`src/rtl/alu_accumulator_seq.sv`:
```
// alu_accumulator_seq
// Two-state sequencer that registers one command per handshake onto the
// ALU inputs, lets the combinational ALU settle for one cycle, then commits
// the result into a 32-bit accumulator. It also keeps sticky error flags and
// a count of completed commands.
module alu_accumulator_seq #(
    parameter int ACC_W = 32,
    parameter int OPD_W = 16,
    parameter int CNT_W = 8
) (
    input  logic             clk_i,
    input  logic             rst_ni,
    input  logic             cmd_valid_i,
    output logic             cmd_ready_o,
    input  logic [3:0]       cmd_opcode_i,
    input  logic [OPD_W-1:0] cmd_operand_i,
    output logic [OPD_W-1:0] alu_a_o,
    output logic [OPD_W-1:0] alu_b_o,
    output logic [3:0]       alu_opcode_o,
    input  logic [ACC_W-1:0] alu_result_i,
    input  logic [1:0]       alu_error_i,
    output logic [ACC_W-1:0] acc_o,
    output logic [1:0]       err_sticky_o,
    output logic             done_o,
    output logic [CNT_W-1:0] op_count_o
);

    typedef enum logic {
        IDLE = 1'b0,
        EXEC = 1'b1
    } state_t;

    localparam logic [3:0] OP_LOAD   = 4'd12;
    localparam logic [3:0] OP_NOP    = 4'd13;
    localparam logic [3:0] OP_PRESET = 4'd14;
    localparam logic [3:0] OP_CLEAR  = 4'd15;

    state_t           state_q;
    logic             ready_q;
    logic [OPD_W-1:0] alu_a_q;
    logic [OPD_W-1:0] alu_b_q;
    logic [3:0]       alu_opcode_q;
    logic [ACC_W-1:0] acc_q;
    logic [ACC_W-1:0] acc_d;
    logic [1:0]       err_q;
    logic [1:0]       err_d;
    logic [1:0]       err_mask;
    logic             done_q;
    logic [CNT_W-1:0] cnt_q;

    // Which ALU error bits actually mean something for the latched opcode:
    // overflow only for add/sub, divide-by-zero only for div/mod.
    always_comb begin
        err_mask = 2'b00;
        case (alu_opcode_q)
            4'd0, 4'd1: err_mask = 2'b01;
            4'd3, 4'd4: err_mask = 2'b10;
            default:    err_mask = 2'b00;
        endcase
    end

    // Commit value for the accumulator and sticky flags at the end of EXEC.
    always_comb begin
        acc_d = acc_q;
        err_d = err_q;
        if (alu_opcode_q <= 4'd11) begin
            // A divide-by-zero result is garbage, so the accumulator keeps
            // its old value; the flag still gets recorded.
            if (!alu_error_i[1]) begin
                acc_d = alu_result_i;
            end
            err_d = err_q | (alu_error_i & err_mask);
        end else begin
            case (alu_opcode_q)
                OP_LOAD:   acc_d = {{(ACC_W-OPD_W){1'b0}}, alu_b_q};
                OP_NOP:    acc_d = acc_q;
                OP_PRESET: acc_d = {ACC_W{1'b1}};
                OP_CLEAR: begin
                    acc_d = '0;
                    err_d = 2'b00;
                end
                default:   acc_d = acc_q;
            endcase
        end
    end

    // Sequencer: accept in IDLE, commit in EXEC; all outputs registered.
    always_ff @(posedge clk_i or negedge rst_ni) begin
        if (!rst_ni) begin
            state_q      <= IDLE;
            ready_q      <= 1'b1;
            alu_a_q      <= '0;
            alu_b_q      <= '0;
            alu_opcode_q <= OP_NOP;
            acc_q        <= '0;
            err_q        <= 2'b00;
            done_q       <= 1'b0;
            cnt_q        <= '0;
        end else begin
            case (state_q)
                IDLE: begin
                    done_q <= 1'b0;
                    if (cmd_valid_i && ready_q) begin
                        // Operand A is fed back from the low half only.
                        alu_a_q      <= acc_q[OPD_W-1:0];
                        alu_b_q      <= cmd_operand_i;
                        alu_opcode_q <= cmd_opcode_i;
                        ready_q      <= 1'b0;
                        state_q      <= EXEC;
                    end
                end
                EXEC: begin
                    acc_q   <= acc_d;
                    err_q   <= err_d;
                    cnt_q   <= cnt_q + CNT_W'(1);
                    done_q  <= 1'b1;
                    ready_q <= 1'b1;
                    state_q <= IDLE;
                end
                default: begin
                    state_q <= IDLE;
                    ready_q <= 1'b1;
                    done_q  <= 1'b0;
                end
            endcase
        end
    end

    assign cmd_ready_o  = ready_q;
    assign alu_a_o      = alu_a_q;
    assign alu_b_o      = alu_b_q;
    assign alu_opcode_o = alu_opcode_q;
    assign acc_o        = acc_q;
    assign err_sticky_o = err_q;
    assign done_o       = done_q;
    assign op_count_o   = cnt_q;

endmodule

```
`config.mk`:
```
export PLATFORM = asap7
export DESIGN_NAME = alu_accumulator_seq
export DESIGN_NICKNAME = d
export VERILOG_FILES = /design/src/rtl/alu_accumulator_seq.sv
export SDC_FILE = /design/constraint.sdc
export NUM_CORES = 1
export LEC_CHECK = 0
export ABC_AREA = 0
export BUFFER_PORTS_ARGS = -buffer_cell BUFx2_ASAP7_75t_R
export CAP_MARGIN = 15
export CORE_ASPECT_RATIO = 1.25
export CORE_MARGIN = 3
export CORE_UTILIZATION = 48
export CORNER = BC
export DETAILED_ROUTE_END_ITERATION = 12
export PLACE_DENSITY = 0.79
export RECOVER_POWER = 25
export SYNTH_ARGS = -nofsm -noshare
export SYNTH_HDL_FRONTEND = slang
export SYNTH_SLANG_ARGS = --single-unit
```
`constraint.sdc`:
```
# times in ps, capacitances in fF
create_clock -name clk_i -period 160 [get_ports clk_i]
set_input_delay 16 -clock clk_i [delete_from_list [all_inputs] [get_ports clk_i]]
set_output_delay 16 -clock clk_i [all_outputs]
set_load 0.5 [all_outputs]
```
==> results of run 1 <==
[worst max-delay path: stages (launching register included)]
cell and delay [ps]:
DFFASRHQNx1 53, OA21x2 21, AO31x2 24, BUFx6f 19, OR4x1 15, OA21x2 16
[routing by layer]
layer	track usage, %	routed length, µm	part of all wire [%]	up-vias
M1	-	-	-	1806
M2	11.4	475	29	2496
M3	12.7	758	47	326
M4	3.86	236	15	106
M5	3.90	150	9.3	0
M6	0	0	0	0
M7	0	0	0	-
[worst paths after layout]
kind | startpoint | to | slack [ps] | cells past startpoint
max in group asynchronous | rst_ni | acc_o[6] | 79 | 5
min in group clk_i | cmd_opcode_i[0] | alu_opcode_o[0] | 2 | 4
setup / recovery | alu_opcode_o[3] | acc_o[18] | -7 | 5
hold reg to reg | op_count_o[7] | op_count_o[7] | 42 | 2
setup reg to reg | alu_opcode_o[3] | acc_o[18] | -7 | 5
hold / removal | rst_ni | alu_opcode_o[3] | 1 | 4
[layout make-up]
cell class              count  area (µm²)  area share, %
clock buffers              13        1.47           1.78
inverters                  83        3.73           4.51
multi-input cells         231        23.5           28.4
flip-flops and latches     81        30.7           37.1
well taps                  90        2.62           3.17
tie cells                  81        3.54           4.28
repair buffers            215        17.1           20.7
repair inverters            1      0.0729         0.0880
[timing repair]
action / in CTS / in global routing
pin swaps: 2 / 16
gates resized for setup: 2 / 37
endpoints found under the setup margin: 48 / 60
setup buffers: 4 / 1
hold endpoints to repair: 57 / 0
cloned: 0 / 4
hold buffers: 45 / 0
[logic make-up (layout without fill, tap and decap cells)]
| kind of cell | after synthesis | count (layout) | synth area share [%] |
|---|---|---|---|
| compound gates | 124 | 124 | 21.1 |
| buf+inv | 109 | 312 | 9.60 |
| simple gates | 101 | 101 | 15.6 |
| flops | 81 | 81 | 52.0 |
| xor+xnor | 6 | 6 | 1.65 |
| other cells | 1 | 81 | 0.0741 |
[power groups by stage]
stage	Clock, mW	Combinational [mW]	Sequential, mW
6_report	0.453	1.79	1.45
5_1_grt	0.479	1.90	1.47
4_1_cts	0.457	1.79	1.45
3_5_place_dp	0	1.74	1.48
3_3_place_gp	0	1.72	1.47
2_1_floorplan	0	1.11	1.45
[flip-flops by register name (all words and copies together), names as in the netlist]
name,flops
acc_o,32
alu_a_o,16
alu_b_o,16
alu_opcode_o,4
cmd_ready_o,1
done_o,1
err_sticky_o,2
op_count_o,8
state_q,1
[per-stage QoR]
stage	total power [mW]	hold slack, ps
finish	3.70	1.10
global route	3.86	-1.78
CTS	3.70	1.80
detailed placement	3.21	29.0
global placement	3.19	28.3
floorplan	2.56	-9.79
[layout by cell type (no fill, tap or decap), drive strengths merged]
cell type  instances
AND3               2
AOI21             16
DFFASRHQN         81
XOR2               1
AO31               1
OR2                4
AND2              38
XNOR2              5
OR4               17
AO21              39
TIEHI             81
OA21              66
NOR2               3
BUF              228
OAI21              1
AO32               1
AND4               1
NAND2             32
OR5                1
INV               84
OR3                3
==> results.txt, run 1 <==
Status: finished with violations
Failing checks: negative setup slack
DPL Wire Length: 1.27 mm
Mean Syn Cell Area: 0.140 µm²
RSZ-0062 raised after global routing: yes
Post-synthesis register bit count: 81
Synthesized cell area: 59.1 µm²
Unique masters post-synth: 26
Ys flop type: DFFASRHQNx1
Full die area: 293 µm²
Global-route usage over all layers: 6.48%
Max rail drop VDD: 12.3 mV
CP Max Fanout: 16
Worst path required time: 193 ps
Synth area leader: DFFASRHQNx1
Final hold viol count: 0
Largest net degree at the start of global routing: 42
Synth top area cells: DFFASRHQNx1, OA21x2, INVx1
Fin nets: 760
Setup tns final: -154 ps
Leak: 43.5 nW
Drc violations: 0
Dpl cells: 728
# rows: 45
Final cell utilization of the core: 69.0%
Clk pwr share: 12.2%
Placed cell areas: 76.0 µm²
Die width: 15.9 µm
Per-cell routed wire length: 2.04 µm
F_max: 6.00 GHz
Vias per inst: 5.95
Gp weighted congestion: 0.544
Layout cell share with drive strength beyond 1: 49.6%
Actual slew at the worst max-slew pin: 132 ps
Synth top cells by count: DFFASRHQNx1, INVx1, OA21x2
P_int: 2.48 mW
Comb power frac: 48.5%
Drt first pass iters: 4
# diodes: 0
Post-Route Skew: 2.85 ps
Crit end category: register
Switching share of power: 33.1%
Fin. max-slew vios: 0
CTS tree: done
Via count: 4734
Worst-Skew Late Latency: 46 ps
Power per cell area: 44700 nW/µm²
Clock transition at the registers of the reported paths: 17 ps
Final Setup Violations: 47
Critical path class: register to register
Final WS setup: -6.60 ps
Placement Setup Slack: -3.39 ps
Max-Cap Viols: 0
Initial DRC count: 114
Reg power frac: 39.3%
Clock Path Buffers: 2
Fin cells: 795
Core area: 120 µm²
Fin crit period: 167 ps
Psw: 1.22 mW
Gr ovfl total: 0
Max-slew headroom: 58.9%
Design Area, Final: 82.8 µm²
WL final: 1.62 mm
Arr. time, crit path: 200 ps
ANT nets after route: 0
Vias in the first global route: 4584
Layout area overhead: 40.3%
Synth Instances: 422
Sink Count: 81
Register area share after synthesis: 52.0%
HP Class: primary input to asynchronous set/reset pin
Fill count: 622
Fin crit share: 104%
Num CTS Buffers: 9
Yosys top cell area share: 52.0%
CTS root buffer: BUFx4
Synth Warn #: 1
Synth async-reset ratio: 100%
Die Ht: 18.4 µm
Clock H-tree levels: 3
IO Count: 137
Initial Util: 49.2%
I/O Buffers: 136
CP Launch Type: register
First-pass GRT wire length: 2.41 mm
No activity file was read; power rests on OpenSTA's default activity.
==> run 2, diff against run 1 <==
- GPL_TIMING_DRIVEN: default -> 0
==> run 2 against run 1 <==
  * The run still ends with negative setup slack unresolved
  * Clock power up 7.3%
  * Register-to-register slack worse by 7 ps
  * Sequential cell count unchanged
  * Clock skew up 0.31 ps
  * Setup slack worse by 6.7 ps
  * Count of clock-buffer cells in the layout down 2
  * Routed wire length up 4.1%
  * Non-clock buffer count up 15
  * Sequential power about the same
  * Combinational power up 3%
  * Maximum frequency down 3.8%
  * Highest routed layer unchanged
==> results.txt, run 2 (synthesized netlist as in run 1, its figures left out) <==
Post-Route Skew: 3.16 ps (was 2.85 ps)
IO Count: 137 (unchanged)
Initial DRC count: 52 (was 114)
Leak: 46.7 nW (was 43.5 nW)
I/O Buffers: 136 (unchanged)
Power per cell area: 44400 nW/µm² (was 44700 nW/µm²)
Drt first pass iters: 4 (unchanged)
Gr ovfl total: 0 (unchanged)
Worst-Skew Late Latency: 47 ps (was 46 ps)
Sink Count: 81 (unchanged)
Die Ht: 18.4 µm (unchanged)
Clock Path Buffers: 2 (unchanged)
Hold Path Sink: alu_b_o[0]
CP Launch Type: register (unchanged)
CTS root buffer: BUFx4 (unchanged)
Fin crit share: 108% (was 104%)
Fill count: 622 (unchanged)
Terminus of the critical flop-to-flop path: acc_o[12] (was acc_o[18])
Design Area, Final: 85.3 µm² (was 82.8 µm²)
Max-slew headroom: 68.2% (was 58.9%)
Dpl cells: 730 (was 728)
CTS tree: done (unchanged)
CP max stage delay: 55 ps (was 53 ps)
Most frequent cells in the layout: BUFx2, DFFASRHQNx1, TIEHIx1 (unchanged)
WL M4: 243 µm (was 236 µm)
Fin crit period: 173 ps (was 167 ps)
M2 WL: 459 µm (was 475 µm)
Die width: 15.9 µm (unchanged)
Final cell utilization of the core: 71.1% (was 69.0%)
DPL Wire Length: 1.31 mm (was 1.27 mm)
First-pass GRT wire length: 2.51 mm (was 2.41 mm)
CP Max Fanout: 10 (was 16)
Critical path class: register to register (unchanged)
F_max: 5.77 GHz (was 6.00 GHz)
Setup slack, reg-to-reg: -13 ps (was -7 ps)
Final Setup Violations: 55 (was 47)
ANT nets after route: 0 (unchanged)
Placed cell areas: 76.0 µm² (about the same)
Per-cell routed wire length: 2.08 µm (was 2.04 µm)
HP Class: primary input to register (was primary input to asynchronous set/reset pin)
Vias in the first global route: 4656 (was 4584)
Reg2Reg Depth: 5 (unchanged)
Initial Util: 49.2% (unchanged)
Layout area overhead: 44.5% (was 40.3%)
RSZ-0062 raised after global routing: yes (unchanged)
Final hold viol count: 0 (unchanged)
Commonest non-fill, non-tap cell in the layout: BUFx2 (unchanged)
Worst path required time: 194 ps (was 193 ps)
RR Startpoint: alu_opcode_o[3] (unchanged)
Arr. time, crit path: 208 ps (was 200 ps)
Failing checks: negative setup slack (unchanged)
Via count: 4767 (was 4734)
Worst Hold Depth: 4
Largest net degree at the start of global routing: 29 (was 42)
Crit-path slowest cell: DFFASRHQNx1 (unchanged)
Cells along the critical path: OA21x2 -> AO31x2 -> NOR2x2 -> BUFx6f -> AOI21x1 (was OA21x2 -> AO31x2 -> BUFx6f -> OR4x1 -> OA21x2)
Max-Cap Viols: 0 (unchanged)
PnR Total Power: 3.79 mW (was 3.70 mW)
HP Start: cmd_operand_i[0]
Actual slew at the worst max-slew pin: 102 ps (was 132 ps)
Drc violations: 0 (unchanged)
Max FFs per register: 32 (unchanged)
Core area: 120 µm² (unchanged)
Layout cell share with drive strength beyond 1: 51.2% (was 49.6%)
Fin. max-slew vios: 0 (unchanged)
Max rail drop VDD: 14.3 mV (was 12.3 mV)
Num CTS Buffers: 9 (unchanged)
# rows: 45 (unchanged)
Fin nets: 775 (was 760)
Clock H-tree levels: 3 (unchanged)
Full die area: 293 µm² (unchanged)
Placement Setup Slack: -15.7 ps (was -3.39 ps)
Gp weighted congestion: 0.561 (was 0.544)
M3 wire len: 812 µm (was 758 µm)
Global-route usage over all layers: 6.81% (was 6.48%)
Crit end category: register (unchanged)
# diodes: 0 (unchanged)
Vias per inst: 5.87 (was 5.95)
Fin cells: 812 (was 795)
WL final: 1.69 mm (was 1.62 mm)
Final WS setup: -13.3 ps (was -6.60 ps)
Clock transition at the registers of the reported paths: 18 ps (was 17 ps)
Status: finished with violations (unchanged)
## run 2: cell count changes in the layout (fill, tap and decap cells not counted), sizes merged
cell | before | now
BUF | 228 | 241
INV | 84 | 88
## run 2: worst max-delay path: cells and delay by family (launching register included)
kind | cells | cell delay [ps]
simple gates | 1 | 19
flops | 1 | 55
compound gates | 3 | 59
buf+inv | 1 | 22
## run 2: how the worst max path moves through the flow
stage | from | end | slack (ps) | cells after the start
floorplan | state_q | op_count_o[7] | -8 | 5
global placement | state_q | alu_b_o[11] | -13 | 6
detailed placement | state_q | op_count_o[7] | -16 | 5
CTS | alu_opcode_o[3] | acc_o[22] | -10 | 5
global route | alu_opcode_o[3] | acc_o[1] | -16 | 5
finish | alu_opcode_o[3] | acc_o[12] | -13 | 5
## run 2: layer usage
layer / share of wire, % / global-route usage, %
M5: 10 / 4.36
M7: 0 / 0
M3: 48 / 13.5
M6: 0 / 0
M4: 14 / 4.06
M2: 27 / 11.6
## run 2: area by class of cell
cell class              count  area, µm²  area share [%]
repair inverters            1      0.117           0.137
clock inverters             4      0.321           0.376
inverters                  83       3.72            4.36
clock buffers              11       1.33            1.56
flip-flops and latches     81       30.7            36.0
repair buffers            205       16.2            19.0
plain buffers              25       2.92            3.42
tie cells                  81       3.54            4.15
well taps                  90       2.62            3.08
multi-input cells         231       23.8            27.9
## run 2: per-stage QoR
stage / setup TNS, ps / hold WS, ps
2_1_floorplan: -10.8 / -9.79
3_3_place_gp: -650 / 34.4
3_5_place_dp: -741 / 34.9
4_1_cts: -344 / 0.357
5_1_grt: -703 / 0.0922
6_report: -494 / 0.922
## run 2: what timing repair did
item                                    CTS  global route
hold endpoints to repair                 70             0
setup buffers                             9             6
cloned                                    3             5
endpoints found under the setup margin   68            71
hold buffers                             45             0
gates resized for setup                  48            31
pin swaps                                20            12
## run 2: where the power goes
part	switching (mW)	internal [mW]
combinational	0.800	1.04
clock	0.267	0.219
sequential	0.220	1.24
total	1.29	2.50
==> run 3, diff against run 2 <==
- CORE_MARGIN: 3 -> 0.75
- GPL_TIMING_DRIVEN: 0 -> default
==> run 3 against run 2 <==
  * The flow still finishes with violations (negative setup slack)
  * Cell count rose by 0.37%
  * Total power down 0.44%
  * Clock power increased by 5.3%
  * Maximum frequency rose by 4.8%
  * Largest cell class unchanged
  * Largest power group unchanged
==> results.txt, run 3 (synthesized netlist as in run 1, its figures left out) <==
Terminus of the critical flop-to-flop path: alu_b_o[7] (was acc_o[12])
Num CTS Buffers: 9 (unchanged)
Final hold viol count: 0 (unchanged)
WL final: 1.34 mm (was 1.69 mm)
Commonest non-fill, non-tap cell in the layout: BUFx2 (unchanged)
Max-Cap Viols: 0 (unchanged)
CP Launch Type: register (unchanged)
Final WS setup: -5.30 ps (was -13.3 ps)
Worst Hold Depth: 4 (unchanged)
Fin crit share: 103% (was 108%)
Vias in the first global route: 4650 (was 4656)
CTS tree: done (unchanged)
Crit end category: register (unchanged)
Vias per inst: 5.89 (was 5.87)
Sink Count: 81 (unchanged)
Most frequent cells in the layout: BUFx2, DFFASRHQNx1, TIEHIx1 (unchanged)
Leak: 46.0 nW (was 46.7 nW)
Max-slew headroom: 76.7% (was 68.2%)
Drt first pass iters: 4 (unchanged)
HP Start: cmd_operand_i[5] (was cmd_operand_i[0])
First-pass GRT wire length: 2.07 mm (was 2.51 mm)
Gp weighted congestion: 0.591 (was 0.561)
Max FFs per register: 32 (unchanged)
Fill count: 599 (was 622)
Worst-Skew Late Latency: 47 ps (about the same)
Full die area: 159 µm² (was 293 µm²)
Core area: 120 µm² (unchanged)
Initial Util: 49.2% (unchanged)
Largest net degree at the start of global routing: 33 (was 29)
IO Count: 137 (unchanged)
Post-Route Skew: 2.96 ps (was 3.16 ps)
# rows: 45 (unchanged)
M2 WL: 453 µm (was 459 µm)
Worst path required time: 194 ps (about the same)
HP Class: primary input to register (unchanged)
Clock transition at the registers of the reported paths: 19 ps (was 18 ps)
Layout area overhead: 44.0% (was 44.5%)
Fin nets: 777 (was 775)
Dpl cells: 728 (was 730)
Clock Path Buffers: 2 (unchanged)
F_max: 6.05 GHz (was 5.77 GHz)
Setup slack, reg-to-reg: -5 ps (was -13 ps)
Global-route usage over all layers: 9.96% (was 6.81%)
Die width: 11.4 µm (was 15.9 µm)
Per-cell routed wire length: 1.65 µm (was 2.08 µm)
Fin crit period: 165 ps (was 173 ps)
WL M4: 130 µm (was 243 µm)
# diodes: 0 (unchanged)
ANT nets after route: 0 (unchanged)
Max rail drop VDD: 14.4 mV (was 14.3 mV)
Initial DRC count: 78 (was 52)
Fin cells: 815 (was 812)
I/O Buffers: 136 (unchanged)
Layout cell share with drive strength beyond 1: 51.2% (about the same)
Via count: 4802 (was 4767)
Die Ht: 13.9 µm (was 18.4 µm)
M3 wire len: 687 µm (was 812 µm)
RSZ-0062 raised after global routing: yes (unchanged)
Fin. max-slew vios: 0 (unchanged)
Actual slew at the worst max-slew pin: 74.6 ps (was 102 ps)
CTS root buffer: BUFx4 (unchanged)
DPL Wire Length: 932 µm (was 1.31 mm)
Status: finished with violations (unchanged)
Placement Setup Slack: -6.21 ps (was -15.7 ps)
RR Startpoint: state_q (was alu_opcode_o[3])
Failing checks: negative setup slack (unchanged)
Hold Path Sink: alu_b_o[5] (was alu_b_o[0])
Gr ovfl total: 0 (unchanged)
Arr. time, crit path: 199 ps (was 208 ps)
Critical path class: register to register (unchanged)
Reg2Reg Depth: 6 (was 5)
CP Max Fanout: 7 (was 10)
Power per cell area: 44300 nW/µm² (was 44400 nW/µm²)
Final Setup Violations: 61 (was 55)
Clock H-tree levels: 3 (unchanged)
Drc violations: 0 (unchanged)
==> run 3: repair_timing <==
action | in CTS | in global routing
endpoints found under the setup margin | 63 | 72
endpoints found under the hold margin | 65 | 8
resized for setup | 16 | 34
pin swaps | 4 | 18
hold buffers | 45 | 8
setup buffers | 4 | 6
cloned | 3 | 5
==> run 3: area by class of cell <==
type                            count  area (µm²)  share of cell area (%)
Sequential cell                    81        30.7                    36.1
Tap cell                           90        2.62                    3.09
Timing Repair Buffer              233        19.1                    22.4
Inverter                           83        3.70                    4.35
Tie cell                           81        3.54                    4.17
Clock buffer                       13        1.53                    1.80
Multi-Input combinational cell    231        23.6                    27.7
Clock inverter                      3       0.262                   0.309
==> run 3: through the flow <==
step	power [mW]	hold WS [ps]	area, µm²	setup TNS, ps	utilization, %
after floorplan	2.56	-9.79	62.8	-10.8	-
after global placement	3.14	32.2	76.0	-37.6	63.3
after CTS	3.72	1.08	82.1	-184	68.4
after global routing	3.91	-0.000659	85.0	-550	70.8
final	3.77	1.63	85.0	-210	70.8
after detailed placement	3.16	33.4	76.0	-108	63.3
==> run 3: routing by layer <==
metal  share of wire, %  GRT usage [%]
M2                   34           21.4
M4                  9.7           2.73
M6                    0              0
M5                  5.4           4.36
M7                    0              0
M3                   51           20.4
==> run 3: worst max-delay path by stage <==
stage                    start            end  slack [ps]
6_report               state_q     alu_b_o[7]          -5
5_1_grt        alu_opcode_o[2]       acc_o[9]         -10
4_1_cts        alu_opcode_o[3]      acc_o[30]          -6
3_5_place_dp           state_q  op_count_o[3]          -6
3_3_place_gp           state_q  op_count_o[3]          -4
2_1_floorplan          state_q  op_count_o[7]          -8
==> run 3: critical path, stage by stage, from the launching register on <==
cell         delay [ps]
DFFASRHQNx1          50
INVx2                 9
OR3x1                27
INVx3                19
BUFx6f               19
AND2x4               14
AO21x1               11
==> run 3: power by group <==
group | switching (mW) | internal [mW]
clock network | 0.267 | 0.246
logic | 0.771 | 1.04
registers | 0.206 | 1.24
